This run uses the IHP SG13G2 PDK with a modified .lib file. The gates' delay, capacitance and power values were changed, so the results differ from those of the original IHP SG13G2. The other PDK files (.lef, .gds, wire RC) are unchanged.

--- src/rtl/mips_main_ctrl.sv ---
// Multicycle MIPS main control FSM: decodes Op and sequences the shared datapath with mem_ready stalls.
// Optional addi support is enabled by defining MAIN_CTRL_ADDI_EN.
module mips_main_ctrl #(
    parameter int OP_W    = 6,
    parameter int ALUOP_W = 2
) (
    input  logic               clk,
    input  logic               rst_n,
    input  logic [OP_W-1:0]    Op,
    input  logic               Zero,
    input  logic               mem_ready,
    output logic               IorD,
    output logic               MemWrite,
    output logic               IRWrite,
    output logic               RegDst,
    output logic               MemtoReg,
    output logic               RegWrite,
    output logic               ALUSrcA,
    output logic [1:0]         ALUSrcB,
    output logic [ALUOP_W-1:0] ALUOp,
    output logic [1:0]         PCSrc,
    output logic               PCEn,
    output logic               instr_done,
    output logic               illegal_op
);

    typedef enum logic [3:0] {
        S_FETCH  = 4'd0,
        S_DECODE = 4'd1,
        S_MEMADR = 4'd2,
        S_MEMRD  = 4'd3,
        S_MEMWR  = 4'd4,
        S_MEMWB  = 4'd5,
        S_EXEC   = 4'd6,
        S_ALUWB  = 4'd7,
        S_BRANCH = 4'd8,
        S_JUMP   = 4'd9
`ifdef MAIN_CTRL_ADDI_EN
        ,
        S_ADDIEX = 4'd10,
        S_ADDIWB = 4'd11
`endif
    } state_t;

    localparam logic [OP_W-1:0] OP_RTYPE = OP_W'('h00);
    localparam logic [OP_W-1:0] OP_LW    = OP_W'('h23);
    localparam logic [OP_W-1:0] OP_SW    = OP_W'('h2B);
    localparam logic [OP_W-1:0] OP_BEQ   = OP_W'('h04);
    localparam logic [OP_W-1:0] OP_J     = OP_W'('h02);
`ifdef MAIN_CTRL_ADDI_EN
    localparam logic [OP_W-1:0] OP_ADDI  = OP_W'('h08);
`endif

    state_t state, state_nx;

    logic ir_w, pc_w, br, mem_w, reg_w, done, ill;

    always_ff @(posedge clk or negedge rst_n) begin
        if (!rst_n) state <= S_FETCH;
        else        state <= state_nx;
    end

    always_comb begin
        state_nx = S_FETCH;
        ir_w     = 1'b0;
        pc_w     = 1'b0;
        br       = 1'b0;
        mem_w    = 1'b0;
        reg_w    = 1'b0;
        done     = 1'b0;
        ill      = 1'b0;
        IorD     = 1'b0;
        RegDst   = 1'b0;
        MemtoReg = 1'b0;
        ALUSrcA  = 1'b0;
        ALUSrcB  = 2'b00;
        ALUOp    = '0;
        PCSrc    = 2'b00;
        case (state)
            S_FETCH: begin
                ALUSrcB  = 2'b01;
                ir_w     = mem_ready;
                pc_w     = mem_ready;
                state_nx = mem_ready ? S_DECODE : S_FETCH;
            end
            S_DECODE: begin
                ALUSrcB = 2'b11;
                case (Op)
                    OP_LW, OP_SW: state_nx = S_MEMADR;
                    OP_RTYPE:     state_nx = S_EXEC;
                    OP_BEQ:       state_nx = S_BRANCH;
                    OP_J:         state_nx = S_JUMP;
`ifdef MAIN_CTRL_ADDI_EN
                    OP_ADDI:      state_nx = S_ADDIEX;
`endif
                    default: begin
                        ill      = 1'b1;
                        state_nx = S_FETCH;
                    end
                endcase
            end
            S_MEMADR: begin
                ALUSrcA  = 1'b1;
                ALUSrcB  = 2'b10;
                state_nx = (Op == OP_LW) ? S_MEMRD : S_MEMWR;
            end
            S_MEMRD: begin
                IorD     = 1'b1;
                state_nx = mem_ready ? S_MEMWB : S_MEMRD;
            end
            S_MEMWR: begin
                IorD     = 1'b1;
                mem_w    = mem_ready;
                done     = mem_ready;
                state_nx = mem_ready ? S_FETCH : S_MEMWR;
            end
            S_MEMWB: begin
                reg_w    = 1'b1;
                MemtoReg = 1'b1;
                done     = 1'b1;
            end
            S_EXEC: begin
                ALUSrcA  = 1'b1;
                ALUOp    = ALUOP_W'(2'b10);
                state_nx = S_ALUWB;
            end
            S_ALUWB: begin
                reg_w  = 1'b1;
                RegDst = 1'b1;
                done   = 1'b1;
            end
`ifdef MAIN_CTRL_ADDI_EN
            S_ADDIEX: begin
                ALUSrcA  = 1'b1;
                ALUSrcB  = 2'b10;
                state_nx = S_ADDIWB;
            end
            S_ADDIWB: begin
                reg_w = 1'b1;
                done  = 1'b1;
            end
`endif
            S_BRANCH: begin
                ALUSrcA = 1'b1;
                ALUOp   = ALUOP_W'(2'b01);
                PCSrc   = 2'b01;
                br      = 1'b1;
                done    = 1'b1;
            end
            S_JUMP: begin
                PCSrc = 2'b10;
                pc_w  = 1'b1;
                done  = 1'b1;
            end
            default: state_nx = S_FETCH;
        endcase
    end

    // Strobes are masked by rst_n so nothing fires while reset is held, even in FETCH with mem_ready high.
    assign IRWrite    = ir_w  & rst_n;
    assign PCEn       = (pc_w | (br & Zero)) & rst_n;
    assign MemWrite   = mem_w & rst_n;
    assign RegWrite   = reg_w & rst_n;
    assign instr_done = done  & rst_n;
    assign illegal_op = ill   & rst_n;

endmodule

--- config.mk ---
export PLATFORM = ihp-sg13g2
export DESIGN_NAME = mips_main_ctrl
export DESIGN_NICKNAME = d
export VERILOG_FILES = /design/src/rtl/mips_main_ctrl.sv
export SDC_FILE = /design/constraint.sdc
export NUM_CORES = 1
export LEC_CHECK = 0
export ABC_CLOCK_PERIOD_IN_PS = 800
export BUFFER_PORTS_ARGS = -buffer_cell sg13g2_buf_1
export CORE_AREA = 18 18 81 84
export CTS_BUF_LIST = sg13g2_buf_8
export DETAILED_ROUTE_END_ITERATION = 7
export DIE_AREA = 0 0 99 102
export GPL_ROUTABILITY_DRIVEN = 0
export LIB_FILES = /design/modified/sg13g2_stdcell_typ_1p20V_25C.lib
export PLACE_DENSITY = 0.44
export SYNTH_ARGS = -nofsm -noshare
export SYNTH_HDL_FRONTEND = slang
export SYNTH_SLANG_ARGS = --single-unit
--- constraint.sdc ---
create_clock -name clk -period 0.8 [get_ports clk]
set_input_delay 0.08 -clock clk [delete_from_list [all_inputs] [get_ports clk]]
set_output_delay 0.08 -clock clk [all_outputs]
set_load 0.01 [all_outputs]
--- ihp-sg13g2_excerpts/config.mk ---
# From ihp-sg13g2/config.mk (excerpt)
# The design's config.mk overrides what is set with ?=.
export DONT_USE_CELLS += \
sg13g2_lgcp_1 \
sg13g2_sighold \
sg13g2_slgcp_1 \
sg13g2_dfrbp_2
export IO_PLACER_V ?= Metal2
export IO_PLACER_H ?= Metal3
export MIN_ROUTING_LAYER    ?= Metal2
export MAX_ROUTING_LAYER    ?= Metal5
--- ihp-sg13g2_excerpts/tech.lef ---
# From ihp-sg13g2/lef/sg13g2_tech.lef (excerpt)
LAYER Metal2
  TYPE ROUTING ;
  DIRECTION VERTICAL ;
  PITCH 0.48 ;
  WIDTH 0.20 ;
END Metal2
LAYER Metal3
  TYPE ROUTING ;
  DIRECTION HORIZONTAL ;
  PITCH 0.42 ;
  WIDTH 0.20 ;
END Metal3
LAYER Metal4
  TYPE ROUTING ;
  DIRECTION VERTICAL ;
  PITCH 0.48 ;
  WIDTH 0.20 ;
END Metal4
LAYER Metal5
  TYPE ROUTING ;
  DIRECTION HORIZONTAL ;
  PITCH 0.42 ;
  WIDTH 0.20 ;
END Metal5
# From ihp-sg13g2/lef/sg13g2_stdcell.lef (excerpt)
SITE CoreSite
  CLASS CORE ;
  SIZE 0.48 BY 3.78 ;
END CoreSite
--- ihp-sg13g2_excerpts/setRC.tcl ---
# From ihp-sg13g2/setRC.tcl (excerpt)
# kohm/um and pF/um, for estimates until the routed wires are extracted.
set_layer_rc -layer Metal2 -resistance 2.53519E-03 -capacitance 1.69121E-04
set_layer_rc -layer Metal3 -resistance 1.54329E-03 -capacitance 1.82832E-04
set_layer_rc -layer Metal4 -resistance 6.31424E-04 -capacitance 1.66454E-04
set_layer_rc -layer Metal5 -resistance 6.84051E-04 -capacitance 8.57431E-05
set_wire_rc -signal -resistance 2.07259E-03 -capacitance 1.73072E-04
set_wire_rc -clock -resistance 2.48603E-03 -capacitance 1.44812E-04
--- ihp-sg13g2_excerpts/modified/cells.lib ---
/* Modified .lib (not the original IHP SG13G2 values) */
/* An excerpt, not the whole library; the values are the modified ones that the flow read. Cells:
   for some kinds of gate, the type with the most total area after synthesis of the first run. It
   also covers part of the worst setup path after layout of the first run. Some of that path's arcs
   have their delay table, with only the index points near the path's slews and loads. The other
   tables are samples, cut to their first index points. Other cells, attributes and tables are
   omitted. */
/* /design/modified/sg13g2_stdcell_typ_1p20V_25C.lib (modified) */
library (sg13g2_stdcell_typ_1p20V_25C) {
  delay_model : table_lookup;
  capacitive_load_unit (1,pf);
  leakage_power_unit : "1pW";
  time_unit : "1ns";
  voltage_unit : "1V";
  nom_voltage : 1.2;
  power_lut_template (POWER_7x7ds1) {
    variable_1 : input_transition_time;
    variable_2 : total_output_net_capacitance;
  }
  lu_table_template (TIMING_DELAY_7x7ds1) {
    variable_1 : input_net_transition;
    variable_2 : total_output_net_capacitance;
  }
  power_lut_template (passive_POWER_7x1ds1) {
    variable_1 : input_transition_time;
  }
  cell (sg13g2_a21oi_1) {
    area : 9.072;
    cell_leakage_power : 87.0025;
    pin (Y) {
      direction : "output";
      function : "!((A1*A2)+B1)";
      timing () {
        related_pin : "A1";
        timing_sense : negative_unate;
        timing_type : combinational;
        cell_rise (TIMING_DELAY_7x7ds1) {
          index_1 ("0.0186, 0.0966, 0.174");
          index_2 ("0.001, 0.0234");
          values ( \
            "0.0314298, 0.119731", \
            "0.048674, 0.141479", \
            "0.0581135, 0.159763" \
          );
        }
      }
      internal_power () {
        related_pin : "B1";
        rise_power (POWER_7x7ds1) {
          index_1 ("0.0186, 0.0966");
          index_2 ("0.001, 0.0234, 0.039");
          values ( \
            "0.00169768, 0.0020364, 0.00200516", \
            "0.00165268, 0.00184801, 0.00188437" \
          );
        }
      }
    }
    pin (A1) {
      direction : "input";
      capacitance : 0.00298378;
      rise_capacitance : 0.00295606;
      fall_capacitance : 0.0030115;
    }
    pin (A2) {
      direction : "input";
      capacitance : 0.003019;
      rise_capacitance : 0.00306486;
      fall_capacitance : 0.00297313;
    }
    pin (B1) {
      direction : "input";
      capacitance : 0.00284951;
      rise_capacitance : 0.00291931;
      fall_capacitance : 0.00277971;
    }
  }
  cell (sg13g2_and2_1) {
    area : 9.072;
    cell_leakage_power : 86.6943;
    pin (X) {
      direction : "output";
      function : "(A*B)";
      timing () {
        related_pin : "A";
        timing_sense : positive_unate;
        timing_type : combinational;
        cell_rise (TIMING_DELAY_7x7ds1) {
          index_1 ("0.0186, 0.0966");
          index_2 ("0.001, 0.0234");
          values ( \
            "0.0649715, 0.13238", \
            "0.0965175, 0.16488" \
          );
        }
      }
    }
    pin (A) {
      direction : "input";
      capacitance : 0.00241543;
      rise_capacitance : 0.00241715;
      fall_capacitance : 0.0024137;
    }
    pin (B) {
      direction : "input";
      capacitance : 0.00240931;
      rise_capacitance : 0.00246002;
      fall_capacitance : 0.0023586;
    }
  }
  cell (sg13g2_buf_1) {
    area : 7.2576;
    pin (X) {
      direction : "output";
      function : "A";
      timing () {
        related_pin : "A";
        timing_sense : positive_unate;
        timing_type : combinational;
        cell_fall (TIMING_DELAY_7x7ds1) {
          index_1 ("0.0186, 0.0966");
          index_2 ("0.001, 0.0234, 0.039");
          values ( \
            "0.0411047, 0.084155, 0.111364", \
            "0.0666754, 0.110866, 0.138126" \
          );
        }
      }
    }
    pin (A) {
      direction : "input";
      capacitance : 0.00215022;
      rise_capacitance : 0.00217809;
      fall_capacitance : 0.00212235;
    }
  }
  cell (sg13g2_buf_16) {
    area : 45.36;
    cell_leakage_power : 1108.31;
    pin (X) {
      direction : "output";
      function : "A";
    }
    pin (A) {
      direction : "input";
      capacitance : 0.0161974;
      rise_capacitance : 0.016469;
      fall_capacitance : 0.0159258;
    }
  }
  cell (sg13g2_buf_2) {
    area : 9.072;
    pin (X) {
      direction : "output";
      function : "A";
      timing () {
        related_pin : "A";
        timing_sense : positive_unate;
        timing_type : combinational;
        cell_rise (TIMING_DELAY_7x7ds1) {
          index_1 ("0.0966, 0.174");
          index_2 ("0.001, 0.0468");
          values ( \
            "0.0729366, 0.128484", \
            "0.0918317, 0.148535" \
          );
        }
      }
    }
    pin (A) {
      direction : "input";
      capacitance : 0.0024883;
      rise_capacitance : 0.00252985;
      fall_capacitance : 0.00244674;
    }
  }
  cell (sg13g2_dfrbpq_1) {
    area : 48.9888;
    cell_leakage_power : 265.468;
    pin (Q) {
      direction : "output";
      function : "IQ";
    }
    pin (CLK) {
      direction : "input";
      capacitance : 0.00282507;
      rise_capacitance : 0.00302874;
      fall_capacitance : 0.00258746;
      internal_power () {
        rise_power (passive_POWER_7x1ds1) {
          index_1 ("0.0186, 0.0966");
          values ( \
            "0.0114887, 0.0110869" \
          );
        }
      }
    }
    pin (D) {
      direction : "input";
      capacitance : 0.00144801;
      rise_capacitance : 0.00143772;
      fall_capacitance : 0.00145831;
    }
    pin (RESET_B) {
      direction : "input";
      capacitance : 0.00518839;
      rise_capacitance : 0.00519852;
      fall_capacitance : 0.00517995;
    }
    ff (IQ,IQN) {
      clear : "RESET_B'";
      clocked_on : "CLK";
      next_state : "D";
    }
  }
  cell (sg13g2_dfrbpq_2) {
    area : 50.8032;
    pin (Q) {
      direction : "output";
      function : "IQ";
      timing () {
        related_pin : "CLK";
        timing_sense : non_unate;
        timing_type : rising_edge;
        cell_fall (TIMING_DELAY_7x7ds1) {
          index_1 ("0.0186, 0.0966");
          index_2 ("0.001, 0.0468");
          values ( \
            "0.161792, 0.222294", \
            "0.198242, 0.258674" \
          );
        }
      }
    }
    pin (CLK) {
      direction : "input";
      capacitance : 0.00283464;
      rise_capacitance : 0.00303865;
      fall_capacitance : 0.00259662;
    }
    pin (D) {
      direction : "input";
      capacitance : 0.00145175;
      rise_capacitance : 0.0014416;
      fall_capacitance : 0.0014619;
    }
    pin (RESET_B) {
      direction : "input";
      capacitance : 0.00523333;
      rise_capacitance : 0.0052439;
      fall_capacitance : 0.00522453;
    }
    ff (IQ,IQN) {
      clear : "RESET_B'";
      clocked_on : "CLK";
      next_state : "D";
    }
  }
  cell (sg13g2_inv_1) {
    area : 5.4432;
    cell_leakage_power : 65.5233;
    pin (Y) {
      direction : "output";
      function : "!(A)";
    }
    pin (A) {
      direction : "input";
      capacitance : 0.00352696;
      rise_capacitance : 0.00359062;
      fall_capacitance : 0.00346332;
    }
  }
  cell (sg13g2_inv_8) {
    area : 18.144;
    pin (Y) {
      direction : "output";
      function : "!(A)";
      timing () {
        related_pin : "A";
        timing_sense : negative_unate;
        timing_type : combinational;
        cell_rise (TIMING_DELAY_7x7ds1) {
          index_1 ("0.0186, 0.0966, 0.174");
          index_2 ("0.001, 0.1872, 0.312");
          values ( \
            "0.0189448, 0.0981684, 0.148573", \
            "0.0348575, 0.147337, 0.199781", \
            "0.0424598, 0.186369, 0.244904" \
          );
        }
      }
    }
    pin (A) {
      direction : "input";
      capacitance : 0.0276144;
      rise_capacitance : 0.0281081;
      fall_capacitance : 0.0271206;
    }
  }
  cell (sg13g2_mux2_1) {
    area : 18.144;
    cell_leakage_power : 182.291;
    pin (X) {
      direction : "output";
      function : "(!S*A0)+(S*A1)";
      timing () {
        related_pin : "A0";
        timing_sense : positive_unate;
        timing_type : combinational;
        cell_rise (TIMING_DELAY_7x7ds1) {
          index_1 ("0.0186, 0.0966");
          index_2 ("0.001, 0.0234, 0.039");
          values ( \
            "0.0629876, 0.119291, 0.154682", \
            "0.0913016, 0.14787, 0.183338" \
          );
        }
      }
    }
    pin (A0) {
      direction : "input";
      capacitance : 0.0035591;
      rise_capacitance : 0.00361345;
      fall_capacitance : 0.00350474;
    }
    pin (A1) {
      direction : "input";
      capacitance : 0.0036923;
      rise_capacitance : 0.00374643;
      fall_capacitance : 0.00363817;
    }
    pin (S) {
      direction : "input";
      capacitance : 0.0064644;
      rise_capacitance : 0.00652364;
      fall_capacitance : 0.00640516;
    }
  }
  cell (sg13g2_nand2b_1) {
    area : 9.072;
    cell_leakage_power : 120.901;
    pin (Y) {
      direction : "output";
      function : "!(!A_N*B)";
    }
    pin (A_N) {
      direction : "input";
      capacitance : 0.00215249;
      rise_capacitance : 0.00218122;
      fall_capacitance : 0.00212377;
    }
    pin (B) {
      direction : "input";
      capacitance : 0.00290436;
      rise_capacitance : 0.00301796;
      fall_capacitance : 0.00279076;
    }
  }
  cell (sg13g2_nand4_1) {
    area : 10.8864;
    pin (Y) {
      direction : "output";
      function : "!(A*B*C*D)";
      timing () {
        related_pin : "B";
        timing_sense : negative_unate;
        timing_type : combinational;
        cell_fall (TIMING_DELAY_7x7ds1) {
          index_1 ("0.0186, 0.0966");
          index_2 ("0.001, 0.0234");
          values ( \
            "0.0662376, 0.231754", \
            "0.0903072, 0.261539" \
          );
        }
      }
    }
    pin (A) {
      direction : "input";
      capacitance : 0.00275619;
      rise_capacitance : 0.00278637;
      fall_capacitance : 0.002726;
    }
    pin (B) {
      direction : "input";
      capacitance : 0.00288993;
      rise_capacitance : 0.0029827;
      fall_capacitance : 0.00279714;
    }
    pin (C) {
      direction : "input";
      capacitance : 0.00290791;
      rise_capacitance : 0.00301288;
      fall_capacitance : 0.00280293;
    }
    pin (D) {
      direction : "input";
      capacitance : 0.00287937;
      rise_capacitance : 0.00299642;
      fall_capacitance : 0.00276232;
    }
  }
  cell (sg13g2_nor3_1) {
    area : 9.072;
    cell_leakage_power : 72.2639;
    pin (Y) {
      direction : "output";
      function : "!(A+B+C)";
      timing () {
        related_pin : "C";
        timing_sense : negative_unate;
        timing_type : combinational;
        cell_rise (TIMING_DELAY_7x7ds1) {
          index_1 ("0.0966, 0.174, 0.3294");
          index_2 ("0.001, 0.0234, 0.039");
          values ( \
            "0.0911179, 0.325265, 0.481616", \
            "0.109893, 0.359838, 0.515832", \
            "0.13615, 0.428026, 0.589048" \
          );
        }
      }
      internal_power () {
        related_pin : "C";
        rise_power (POWER_7x7ds1) {
          index_1 ("0.0186, 0.0966, 0.174");
          index_2 ("0.001, 0.0234");
          values ( \
            "0.00216994, 0.00240863", \
            "0.00207133, 0.00225192", \
            "0.00215736, 0.00221118" \
          );
        }
      }
    }
    pin (A) {
      direction : "input";
      capacitance : 0.00349274;
      rise_capacitance : 0.00344535;
      fall_capacitance : 0.00354011;
    }
    pin (B) {
      direction : "input";
      capacitance : 0.00350582;
      rise_capacitance : 0.00349467;
      fall_capacitance : 0.00351698;
    }
    pin (C) {
      direction : "input";
      capacitance : 0.00336256;
      rise_capacitance : 0.00345237;
      fall_capacitance : 0.00327275;
    }
  }
  cell (sg13g2_o21ai_1) {
    area : 9.072;
    cell_leakage_power : 93.7136;
    pin (Y) {
      direction : "output";
      function : "!((A1+A2)*B1)";
      timing () {
        related_pin : "A1";
        timing_sense : negative_unate;
        timing_type : combinational;
        cell_rise (TIMING_DELAY_7x7ds1) {
          index_1 ("0.0186, 0.0966");
          index_2 ("0.001, 0.0234, 0.039");
          values ( \
            "0.0561469, 0.187847, 0.278027", \
            "0.0800926, 0.215067, 0.305484" \
          );
        }
      }
    }
    pin (A1) {
      direction : "input";
      capacitance : 0.00468645;
      rise_capacitance : 0.00481521;
      fall_capacitance : 0.0045577;
    }
    pin (A2) {
      direction : "input";
      capacitance : 0.00464343;
      rise_capacitance : 0.00490328;
      fall_capacitance : 0.00438359;
    }
    pin (B1) {
      direction : "input";
      capacitance : 0.00446139;
      rise_capacitance : 0.00458647;
      fall_capacitance : 0.0043363;
    }
  }
  cell (sg13g2_or4_1) {
    area : 14.5152;
    cell_leakage_power : 89.3585;
    pin (X) {
      direction : "output";
      function : "(A+B+C+D)";
      timing () {
        related_pin : "A";
        timing_sense : positive_unate;
        timing_type : combinational;
        cell_rise (TIMING_DELAY_7x7ds1) {
          index_1 ("0.0186, 0.0966");
          index_2 ("0.001, 0.0234, 0.039");
          values ( \
            "0.059444, 0.120728, 0.159611", \
            "0.0973544, 0.158504, 0.1974" \
          );
        }
      }
    }
    pin (A) {
      direction : "input";
      capacitance : 0.00326069;
      rise_capacitance : 0.00327729;
      fall_capacitance : 0.0032441;
    }
    pin (B) {
      direction : "input";
      capacitance : 0.00314641;
      rise_capacitance : 0.00319064;
      fall_capacitance : 0.0031022;
    }
    pin (C) {
      direction : "input";
      capacitance : 0.00310513;
      rise_capacitance : 0.00316937;
      fall_capacitance : 0.00304091;
    }
    pin (D) {
      direction : "input";
      capacitance : 0.00300169;
      rise_capacitance : 0.00313308;
      fall_capacitance : 0.00287029;
    }
  }
  cell (sg13g2_xnor2_1) {
    area : 14.5152;
    cell_leakage_power : 167.5;
    pin (Y) {
      direction : "output";
      function : "!(A^B)";
      timing () {
        related_pin : "A";
        timing_sense : non_unate;
        timing_type : combinational;
        cell_rise (TIMING_DELAY_7x7ds1) {
          index_1 ("0.0186, 0.0966");
          index_2 ("0.001, 0.0234, 0.039");
          values ( \
            "0.0473246, 0.162181, 0.240422", \
            "0.0712859, 0.190167, 0.268725" \
          );
        }
      }
    }
    pin (A) {
      direction : "input";
      capacitance : 0.00550935;
      rise_capacitance : 0.00554188;
      fall_capacitance : 0.00547683;
    }
    pin (B) {
      direction : "input";
      capacitance : 0.00498654;
      rise_capacitance : 0.00500742;
      fall_capacitance : 0.00496567;
    }
  }
}
The following results are with the modified .lib, not the original.
# Use of the excerpt's cells after synthesis of the first run
# synth_cells_by_type
cell	count	area_um2
dfrbpq_1	4	196.0
nor3_1	7	63.5
a21oi_1	6	54.4
nand2b_1	6	54.4
buf_16	1	45.4
o21ai_1	5	45.4
or4_1	2	29.0
buf_1	3	21.8
inv_1	4	21.8
and2_1	2	18.1
mux2_1	1	18.1
xnor2_1	1	14.5
nand4_1	1	10.9
buf_2	1	9.1
types not in the excerpt (13)	28	292.1
all cells	72	894.5

# Worst setup path after layout of the first run, arc by arc
# With extracted wires. A load is pins plus wire; the timer also models wire resistance, so a delay can differ from the table's value at that load.
# layout_launch
path_type	reg2out
launch_clock_arrival_ns	0.0892
# layout_path_arcs
cell	arc	edges	wire_delay_in_ns	in_slew_ns	output_load_pF	cell_delay_ns
dfrbpq_2	CLK to Q	rise to fall	0.0000	0.0138	0.0112	0.1730
buf_1	A to X	fall to fall	0.0002	0.0298	0.0126	0.0670
buf_8	A to X	fall to fall	0.0002	0.0371	0.0432	0.0672
inv_8	A to Y	fall to rise	0.0010	0.0244	0.0163	0.0268
nand4_1	B to Y	rise to fall	0.0001	0.0195	0.0066	0.1078
nor3_1	C to Y	fall to rise	0.0000	0.1062	0.0036	0.1207
buf_2	A to X	rise to rise	0.0000	0.1109	0.0123	0.0901
# layout_path_end
arrival_time_ns	0.7435
required_ns	0.7200
slack_ns	-0.0235

The following results are with the modified .lib, not the original.
==> summary.md, run 1 <==
| Metric | Value |
|---|---|
| Status | `complete, but fails checks` |
| Failing checks | `setup timing` |
| CP cell instances | `buf_1, buf_8, inv_8, nand4_1, nor3_1, buf_2` |
| WHS Path Cells | `4` |
| Overall Power | `approximately 1.1 mW` |
| CP Class | `register to primary output` |
| Worst path slowest cell | `dfrbpq_2` |
| Top-area cell type share of the netlist area | `between 20 and 25%` |
| Cell area after layout | `1502 um2` |
| Sw frac | `between 30 and 40%` |
| Final worst slack | `-23.49 ps` |
| Leakage power | `168.9 nW` |
| Worst Path Max Fanout | `4` |
| Pin count of the biggest net entering global routing | `7` |
| Pre-CTS setup slack | `between 20 and 30 ps` |
| Sequential power share | `between 30% and 40%` |
| Width of the die | `between 90 and 100 um` |
| First-pass GRT wire length | `3844 um` |
| DP Area | `~1200 um2` |
| Worst Tran Pin Value | `273.3 ps` |
| Biggest register | `state` |
| Flip-flop count of the largest register after layout | `4` |
| Tapcells inserted | `0` |
| VDD IR max | `between 5 and 6 mV` |
| Antenna cell count | `0` |
| DIE AREA | `about 10,000 um2` |
| Slew Limit Fails | `0` |
| Slew margin rel. | `89.10%` |
| Clock Skews | `between 0.3 and 0.4 ps` |
| Max Cap Viol | `0` |
| Iter 0 DRT Violations | `32` |
| DR vias | `between 600 and 700` |
| Total CTS buffers | `3` |
| Unrepaired setup endpoints after global routing | `yes` |
| Reg clk slew, reported paths | `about 10 ps` |
| Post-synth cell types | `27` |
| Yosys reg bits | `4` |
| Reg2Reg Depth | `7` |
| Post-DRT Antenna Nets | `0` |
| Starting Density | `between 20 and 25%` |
| Later-pin clock latency in the skew report | `around 90 ps` |
| I/O Buffers | `25` |
| Final period util | `102.9%` |
| DP HPWL | `around 2100 um` |
| Worst hold slack | `around 260 ps` |
| Biggest regs | `state: 4 flops` |
| Cell area after synthesis | `894.5 um2` |
| Post-synthesis sequential area ratio | `21.91%` |
| Commonest cells after routing, fill and taps aside | `buf_1, buf_2, nor3_2` |
| Hold buffer count at cts | `0` |
| Syn nets | `~80` |
| Via density | `5.068` |
| Synth area leaders | `dfrbpq_1, nor3_1, a21oi_1` |
| Critical Path RT | `720 ps` |
| Fin Setup TNS | `-72.72 ps` |
| Setup violators final | `5` |
| Logic pwr share | `around 46%` |
| Clock Path Buffers | `2` |
| Syn Inst Count | `between 70 and 80` |
| Max-fanout violation count | `0` |
| Hold Fails Final Rpt | `0` |
| # DRC | `0` |
| Chip height | `102 um` |
| CTS tree | `done` |
| Startpoint Class | `register` |
| Minimum clock period | `roughly 820 ps` |
| H-Tree Depth | `1` |
| HP Class | `input port to register` |
| Fin nets | `144` |
| P&R area growth vs syn | `67.95%` |
| Detailed Routing Iterations Pass 1 | `4` |
| Grt total ovfl | `0` |
| Root buf cell | `buf_8` |
| Pint | `0.7216 mW` |
| Vias in the first global route | `between 600 and 700` |
| GRT Total Usage | `approximately 3.5%` |
| # rows | `17` |
| Average cell area after synthesis | `12.42 um2` |
| Clock share of power | `between 20% and 30%` |
| Share of layout cells above drive strength 1 | `between 30% and 40%` |
| P per Cell Area | `between 700 and 800 nW/um2` |
| Critical Path AT | `approximately 740 ps` |
| CP Capture Type | `primary output` |
| WL/cell | `a little over 20 um` |
| Slowest cell delay on critical path | `between 150 and 200 ps` |
| Ports | `26` |
| Cell taking the most area after synthesis | `dfrbpq_1` |
| Initial antenna violation count | `0` |
| Commonest non-fill, non-tap cell in the layout | `buf_1` |
| Final wirelength | `~2700 um` |
| Total core area | `roughly 4000 um2` |
| Psw | `roughly 0.42 mW` |
| Fmax | `roughly 1200 MHz` |
| Yosys warning count | `1` |
| CTS sink count | `4` |
-- power groups by stage --
| stage | Combinational [mW] | Clock, mW | Sequential (mW) |
|---|---|---|---|
| 3_3_place_gp | 0.415 | 0 | 0.354 |
| 6_report | 0.520 | 0.258 | 0.361 |
| 3_5_place_dp | 0.411 | 0 | 0.353 |
| 4_1_cts | 0.467 | 0.264 | 0.358 |
| 2_1_floorplan | 0.248 | 0 | 0.353 |
| 5_1_grt | 0.580 | 0.271 | 0.365 |
-- layout make-up --
type	instances	area [um2]
Inverter	4	36.29
Timing Repair Buffer	62	520.7
Multi-Input combinational cell	59	671.3
Sequential cell	4	203.2
Fill cell	274	2508
Clock buffer	3	70.76
-- worst max-delay path: cells and delay by family (launching register included) --
kind	cells	cell delay, ps
buf+inv	4	260
flops	1	170
simple gates	2	230
-- logic make-up (layout without fill, tap and decap cells) --
| logic type | count (synthesis) | in the layout | share of synthesized area [%] |
|---|---|---|---|
| and+or+nand+nor | 44 | 44 | 49.49 |
| AOI/OAI and AO/OA | 13 | 13 | 14.00 |
| muxes | 1 | 1 | 2.028 |
| xor gates and xnor gates | 1 | 1 | 1.623 |
| buffers and inverters | 9 | 69 | 10.95 |
| DFF | 4 | 4 | 21.91 |
-- cells in the mapped netlist --
library cell,number
nor2_1,5
nand4_1,1
nor3_2,2
or4_1,2
xnor2_1,1
a21oi_1,6
inv_1,4
nand2_1,2
nor2_2,1
buf_2,1
a21o_1,2
or3_2,1
mux2_1,1
nor2b_1,3
nand3_1,4
dfrbpq_1,4
and3_1,1
nand2b_2,1
o21ai_1,5
buf_1,3
or2_1,1
nor4_1,3
nand2b_1,6
nor3_1,7
and2_1,2
or3_1,2
buf_16,1
-- worst paths after layout --
check / from / endpoint / slack [ps]
setup reg to reg: state[1] / state[2] / 10
min in group asynchronous: rst_n / state[0] / 320
max in group asynchronous: rst_n / state[2] / 460
setup / recovery: state[1] / IRWrite / -20
hold / removal: Op[4] / state[3] / 260
hold reg to reg: state[3] / state[2] / 450
-- metal layers --
metal / wire, um / global-route usage [%] / up-vias
Metal4: 21 / 0 / 0
Metal5: 0 / 0 / -
Metal2: 1685 / 9.544 / 285
Metal1: - / - / 378
Metal3: 971 / 4.868 / 6
-- timing repair --
action,CTS,global route
pin swaps,3,12
gates resized for setup,12,27
setup buffers,5,10
endpoints found under the setup margin,8,16
-- through the flow --
| stage | util [%] | instances |
|---|---|---|
| after global placement | 29.28 | 115 |
| after global routing | 37.47 | 132 |
| after floorplan | - | 72 |
| final | 37.47 | 132 |
| after CTS | 33.12 | 123 |
| after detailed placement | 29.28 | 115 |
Power figures use the tool's default switching activity.
==> inputs of run 2 (changes only) <==
--- a/config.mk
+++ b/config.mk
@@ -5,7 +5,7 @@
 export SDC_FILE = /design/constraint.sdc
 export NUM_CORES = 1
 export LEC_CHECK = 0
-export ABC_CLOCK_PERIOD_IN_PS = 800
+export ABC_CLOCK_PERIOD_IN_PS = 1050
 export BUFFER_PORTS_ARGS = -buffer_cell sg13g2_buf_1
 export CORE_AREA = 18 18 81 84
 export CTS_BUF_LIST = sg13g2_buf_8
@@ -13,7 +13,8 @@
 export DIE_AREA = 0 0 99 102
 export GPL_ROUTABILITY_DRIVEN = 0
 export LIB_FILES = /design/modified/sg13g2_stdcell_typ_1p20V_25C.lib
-export PLACE_DENSITY = 0.44
+export PLACE_DENSITY = 0.42
+export SLEW_MARGIN = 20
 export SYNTH_ARGS = -nofsm -noshare
 export SYNTH_HDL_FRONTEND = slang
 export SYNTH_SLANG_ARGS = --single-unit
==> constraint.sdc (replaced) <==
create_clock -name clk -period 1.05 [get_ports clk]
set_input_delay 0.105 -clock clk [delete_from_list [all_inputs] [get_ports clk]]
set_output_delay 0.105 -clock clk [all_outputs]
set_load 0.01 [all_outputs]
The following results are with the modified .lib, not the original.
==> summary.md, run 2 (synthesized netlist as in run 1, its figures left out) <==
| Metric | Value |
|---|---|
| Slew margin rel. | `about nine tenths` |
| Cell area after layout | `1107 um2` |
| Iter 0 DRT Violations | `10` |
| Worst Tran Pin Value | `about 250 ps` |
| Sw frac | `between 30% and 40%` |
| Metal3 usage | `under 10%` |
| Slew Limit Fails | `0` |
| Max-fanout violation count | `0` |
| Biggest register | `state` |
| Total core area | `between 4000 and 5000 um2` |
| Initial antenna violation count | `0` |
| Fin Setup TNS | `0 ps` |
| Tapcells inserted | `0` |
| Hold Fails Final Rpt | `0` |
| Post_cts resized | `0` |
| Ports | `26` |
| Placed cell count | `97` |
| Sequential power share | `approximately 39%` |
| Slowest cell delay on critical path | `between 200 and 250 ps` |
| Width of the die | `99 um` |
| WL/cell | `22.69 um` |
| Post-Layout Cell Count | `100` |
| Startpoint Class | `register` |
| Share of layout cells above drive strength 1 | `under 10%` |
| Chip height | `102 um` |
| Setup violators final | `0` |
| Worst hold slack | `approximately 260 ps` |
| First-pass GRT wire length | `3801 um` |
| CTS tree | `done` |
| Area occupied by multi-input gates | `about 600 um2` |
| Fill cells | `308` |
| DIE AREA | `10,100 um2` |
| Critical Path AT | `around 900 ps` |
| CP cell instances | `nand2b_2, or3_2, nor2_2, and3_1, buf_1` |
| Busiest grt layer | `Metal2` |
| P&R area growth vs syn | `23.73%` |
| Antenna cell count | `0` |
| Fin nets | `about 110` |
| Total CTS buffers | `3` |
| Final period util | `between 90% and 100%` |
| Biggest regs | `state: 4 flops` |
| Commonest non-fill, non-tap cell in the layout | `buf_1` |
| Logic pwr share | `~34%` |
| Via density | `about 5.6` |
| DP Area | `between 1000 and 1500 um2` |
| Final wirelength | `around 2300 um` |
| CTS sink count | `4` |
| I/O Buffers | `25` |
| Psw | `about 0.25 mW` |
| Worst path slowest cell | `dfrbpq_1` |
| Vias in the first global route | `between 500 and 600` |
| Overall Power | `0.7228 mW` |
| Starting Density | `between 20 and 25%` |
| Pint | `0.4731 mW` |
| GRT Total Usage | `under 10%` |
| DP HPWL | `between 1500 and 2000 um` |
| Clock share of power | `approximately 27%` |
| CP Class | `register to primary output` |
| Grt total ovfl | `0` |
| Detailed Routing Iterations Pass 1 | `4` |
| Commonest cells after routing, fill and taps aside | `buf_1, nor3_1, nand2b_1, a21oi_1` |
| Minimum clock period | `981.3 ps` |
| Metal4 Track Usage GR | `0%` |
| Fmax | `slightly above 1000 MHz` |
| Later-pin clock latency in the skew report | `90 ps` |
| Root buf cell | `buf_8` |
| Status | `finished, final reports clean` |
| Worst Path Max Fanout | `7` |
| Flip-flop count of the largest register after layout | `4` |
| Clock Path Buffers | `2` |
| Clock Skews | `slightly below 0.5 ps` |
| P per Cell Area | `roughly 650 nW/um2` |
| Reg area | `roughly 200 um2` |
| HP Class | `input port to register` |
| Critical Path RT | `around 940 ps` |
| Post-DRT Antenna Nets | `0` |
| CP Capture Type | `primary output` |
| Leakage power | `191.0 nW` |
| VDD IR max | `approximately 4.1 mV` |
| Reg clk slew, reported paths | `around 10 ps` |
| Max Cap Viol | `0` |
| Hold buffer count at cts | `0` |
| H-Tree Depth | `1` |
| Post-CTS Setup Bufs | `0` |
| Unrepaired setup endpoints after global routing | `no` |
| Pin count of the biggest net entering global routing | `9` |
| DR vias | `562` |
| Metal2 capacity usage during global routing | `a little under a tenth` |
| # DRC | `0` |
| # rows | `17` |
[run 2: cell types whose count changed in the layout (fill, tap and decap cells not counted), sizes merged]
cell  before  now
buf       65   33
[run 2: critical path: cells and delay by family (launching register included)]
family	cells	cell delay (ps)
and+or+nand+nor	4	510
DFF	1	210
buffers and inverters	1	70
[run 2: final timing paths]
check                      startpoint         end  slack [ps]  cells past startpoint
max reg2reg                  state[3]    state[2]         170                      3
min reg2reg                  state[2]    state[3]         420                      2
min                             Op[4]    state[3]         260                      4
max in group asynchronous       rst_n    state[1]         750                      1
min in group asynchronous       rst_n    state[3]         280                      1
max                          state[1]  illegal_op          70                      5
[run 2: power groups by stage]
stage | Combinational, mW | Clock (mW) | Sequential (mW)
after floorplan | 0.189 | 0 | 0.269
after global placement | 0.256 | 0 | 0.282
after detailed placement | 0.252 | 0 | 0.282
after CTS | 0.253 | 0.197 | 0.281
after global routing | 0.287 | 0.210 | 0.284
final | 0.249 | 0.194 | 0.280
[run 2: routing by layer]
metal / part of all wire (%) / wire, um
Metal3: 39 / 891
Metal5: 0 / 0
Metal2: 60 / 1364
Metal4: 0.57 / 13
[run 2: stage by stage]
stage | util [%] | setup WS [ps]
2_1_floorplan | - | 230.7
3_3_place_gp | 25.84 | 137.8
3_5_place_dp | 25.84 | 154.9
4_1_cts | 27.60 | 54.04
5_1_grt | 27.60 | 2.466
6_report | 27.60 | 68.67
[run 2: final cells by class]
cell class,count,share of cell area [%]
Multi-Input combinational cell,59,54.26
Inverter,4,1.967
Timing Repair Buffer,30,19.67
Clock buffer,3,6.393
Sequential cell,4,17.70
==> inputs of run 3 (changes only) <==
--- a/config.mk
+++ b/config.mk
@@ -7,10 +7,10 @@
 export LEC_CHECK = 0
 export ABC_CLOCK_PERIOD_IN_PS = 1050
 export BUFFER_PORTS_ARGS = -buffer_cell sg13g2_buf_1
-export CORE_AREA = 18 18 81 84
+export CORE_AREA = 20 20 83 86
 export CTS_BUF_LIST = sg13g2_buf_8
 export DETAILED_ROUTE_END_ITERATION = 7
-export DIE_AREA = 0 0 99 102
+export DIE_AREA = 0 0 103 106
 export GPL_ROUTABILITY_DRIVEN = 0
 export LIB_FILES = /design/modified/sg13g2_stdcell_typ_1p20V_25C.lib
 export PLACE_DENSITY = 0.42
The following results are with the modified .lib, not the original.
==> summary.md, run 3 (synthesized netlist as in run 1, its figures left out) <==
| Metric | Value |
|---|---|
| Max Cap Viol | `0` |
| Final wirelength | `between 2000 and 2500 um` |
| DIE AREA | `10,920 um2` |
| Critical Path AT | `between 800 and 900 ps` |
| WL/cell | `roughly 23 um` |
| Chip height | `106 um` |
| Fmax | `a little over 1000 MHz` |
| Placed cell count | `97` |
| CTS tree | `done` |
| Initial antenna violation count | `0` |
| Fin Setup TNS | `0 ps` |
| Sequential power share | `about two fifths` |
| Logic pwr share | `approximately 34%` |
| Iter 0 DRT Violations | `26` |
| # DRC | `0` |
| P&R area growth vs syn | `23.73%` |
| WHS Path Cells | `4` |
| DR top layer | `Metal4` |
| Max-fanout violation count | `0` |
| Grt total ovfl | `0` |
| Hold buffer count at cts | `0` |
| WL Metal3 | `about 960 um` |
| Vias in the first global route | `585` |
| HP Class | `input port to register` |
| DR vias | `about 560` |
| Clock share of power | `between 20% and 30%` |
| Antenna cell count | `0` |
| Reg2reg end | `state[2]` |
| Worst Tran Pin Value | `roughly 260 ps` |
| I/O Buffers | `25` |
| First-pass GRT wire length | `~3500 um` |
| Post_cts resized | `0` |
| Commonest non-fill, non-tap cell in the layout | `buf_1` |
| Min-Delay Startpoint | `Op[4]` |
| Tapcells inserted | `0` |
| Critical Path RT | `940 ps` |
| Reg clk slew, reported paths | `around 10 ps` |
| Width of the die | `roughly 100 um` |
| Fin nets | `112` |
| Reg2Reg Depth | `3` |
| Total core area | `3774 um2` |
| Flip-flop count of the largest register after layout | `4` |
| Commonest cells after routing, fill and taps aside | `buf_1, nor3_1, nand2b_1, a21oi_1` |
| Post-CTS Setup Bufs | `0` |
| Hold EP | `state[3]` |
| Pint | `around 0.47 mW` |
| Clock Path Buffers | `2` |
| Total CTS buffers | `3` |
| CTS sink count | `4` |
| Status | `finished, final reports clean` |
| Startpoint Class | `register` |
| DP HPWL | `1930 um` |
| Post-DRT Antenna Nets | `0` |
| Leakage power | `approximately 180 nW` |
| Final period util | `93.39%` |
| Hold Fails Final Rpt | `0` |
| VDD IR max | `~4.2 mV` |
| Via density | `5.590` |
| Later-pin clock latency in the skew report | `roughly 90 ps` |
| Pin count of the biggest net entering global routing | `9` |
| # rows | `16` |
| Post-Layout Cell Count | `100` |
| Clock Skews | `between 0.15 and 0.2 ps` |
| Detailed Routing Iterations Pass 1 | `4` |
| Minimum clock period | `about 980 ps` |
| Psw | `approximately 0.25 mW` |
| Biggest regs | `state: 4 flops` |
| Starting Density | `23.70%` |
| P per Cell Area | `657.0 nW/um2` |
| Biggest register | `state` |
| R2r setup slk | `between 200 and 250 ps` |
| CP Class | `register to primary output` |
| Slew Limit Fails | `0` |
| WL Metal4 | `10 um` |
| Unrepaired setup endpoints after global routing | `no` |
| CP Capture Type | `primary output` |
| Root buf cell | `buf_8` |
| H-Tree Depth | `1` |
| Ports | `26` |
| Fill cells | `277` |
| Worst r2r src | `state[3]` |
| Slew margin rel. | `roughly 90%` |
| Worst Path Max Fanout | `7` |
| Share of layout cells above drive strength 1 | `~8.0%` |
| Sw frac | `a little over a third` |
| WL Metal2 | `1337 um` |
| Setup violators final | `0` |
| GRT Total Usage | `under 10%` |
==> run 3: cell counts in the layout (fill, tap and decap cells not counted) <==
Identical to the previous run, type by type.
==> run 3: metal layers <==
layer	up-vias	track usage, %
Metal5	-	0
Metal4	0	0
Metal3	2	4.542
Metal1	313	-
Metal2	244	7.632
==> run 3: through the flow <==
stage               utilization [%]  total power [mW]  instance area, um2  hold WS, ps  setup slack [ps]
floorplan                         -            0.4582               894.5        199.1             230.7
global placement              27.45            0.5388                1036        352.1             135.7
detailed placement            27.45            0.5380                1036        348.3             156.7
CTS                           29.33            0.7360                1107        254.4             57.52
global route                  29.33            0.7802                1107        279.3             5.471
finish                        29.33            0.7272                1107        258.1             69.40
==> run 3: layout make-up <==
class | instances | area (um2) | share of cell area (%)
Sequential cell | 4 | 196.0 | 17.70
Inverter | 4 | 21.77 | 1.967
Clock buffer | 3 | 70.76 | 6.393
Timing Repair Buffer | 30 | 217.7 | 19.67
Multi-Input combinational cell | 59 | 600.6 | 54.26
==> run 3: how the worst max path moves through the flow <==
stage	from	end	slack [ps]
after CTS	state[1]	illegal_op	60
after detailed placement	state[1]	illegal_op	160
final	state[1]	illegal_op	70
after global routing	state[0]	IRWrite	5
after global placement	state[3]	state[2]	140
after floorplan	state[1]	illegal_op	230
==> run 3: power by group through the flow <==
stage,logic [mW],registers (mW),clock network [mW]
CTS,0.256,0.282,0.198
detailed placement,0.254,0.283,0
finish,0.249,0.283,0.195
floorplan,0.189,0.269,0
global placement,0.255,0.284,0
global route,0.286,0.285,0.209
==> run 3: critical path, cell delays in order (launching register included) <==
cell and delay (ps):
dfrbpq_1 210, nand2b_2 140, or3_2 190, nor2_2 60
and3_1 120, buf_1 70
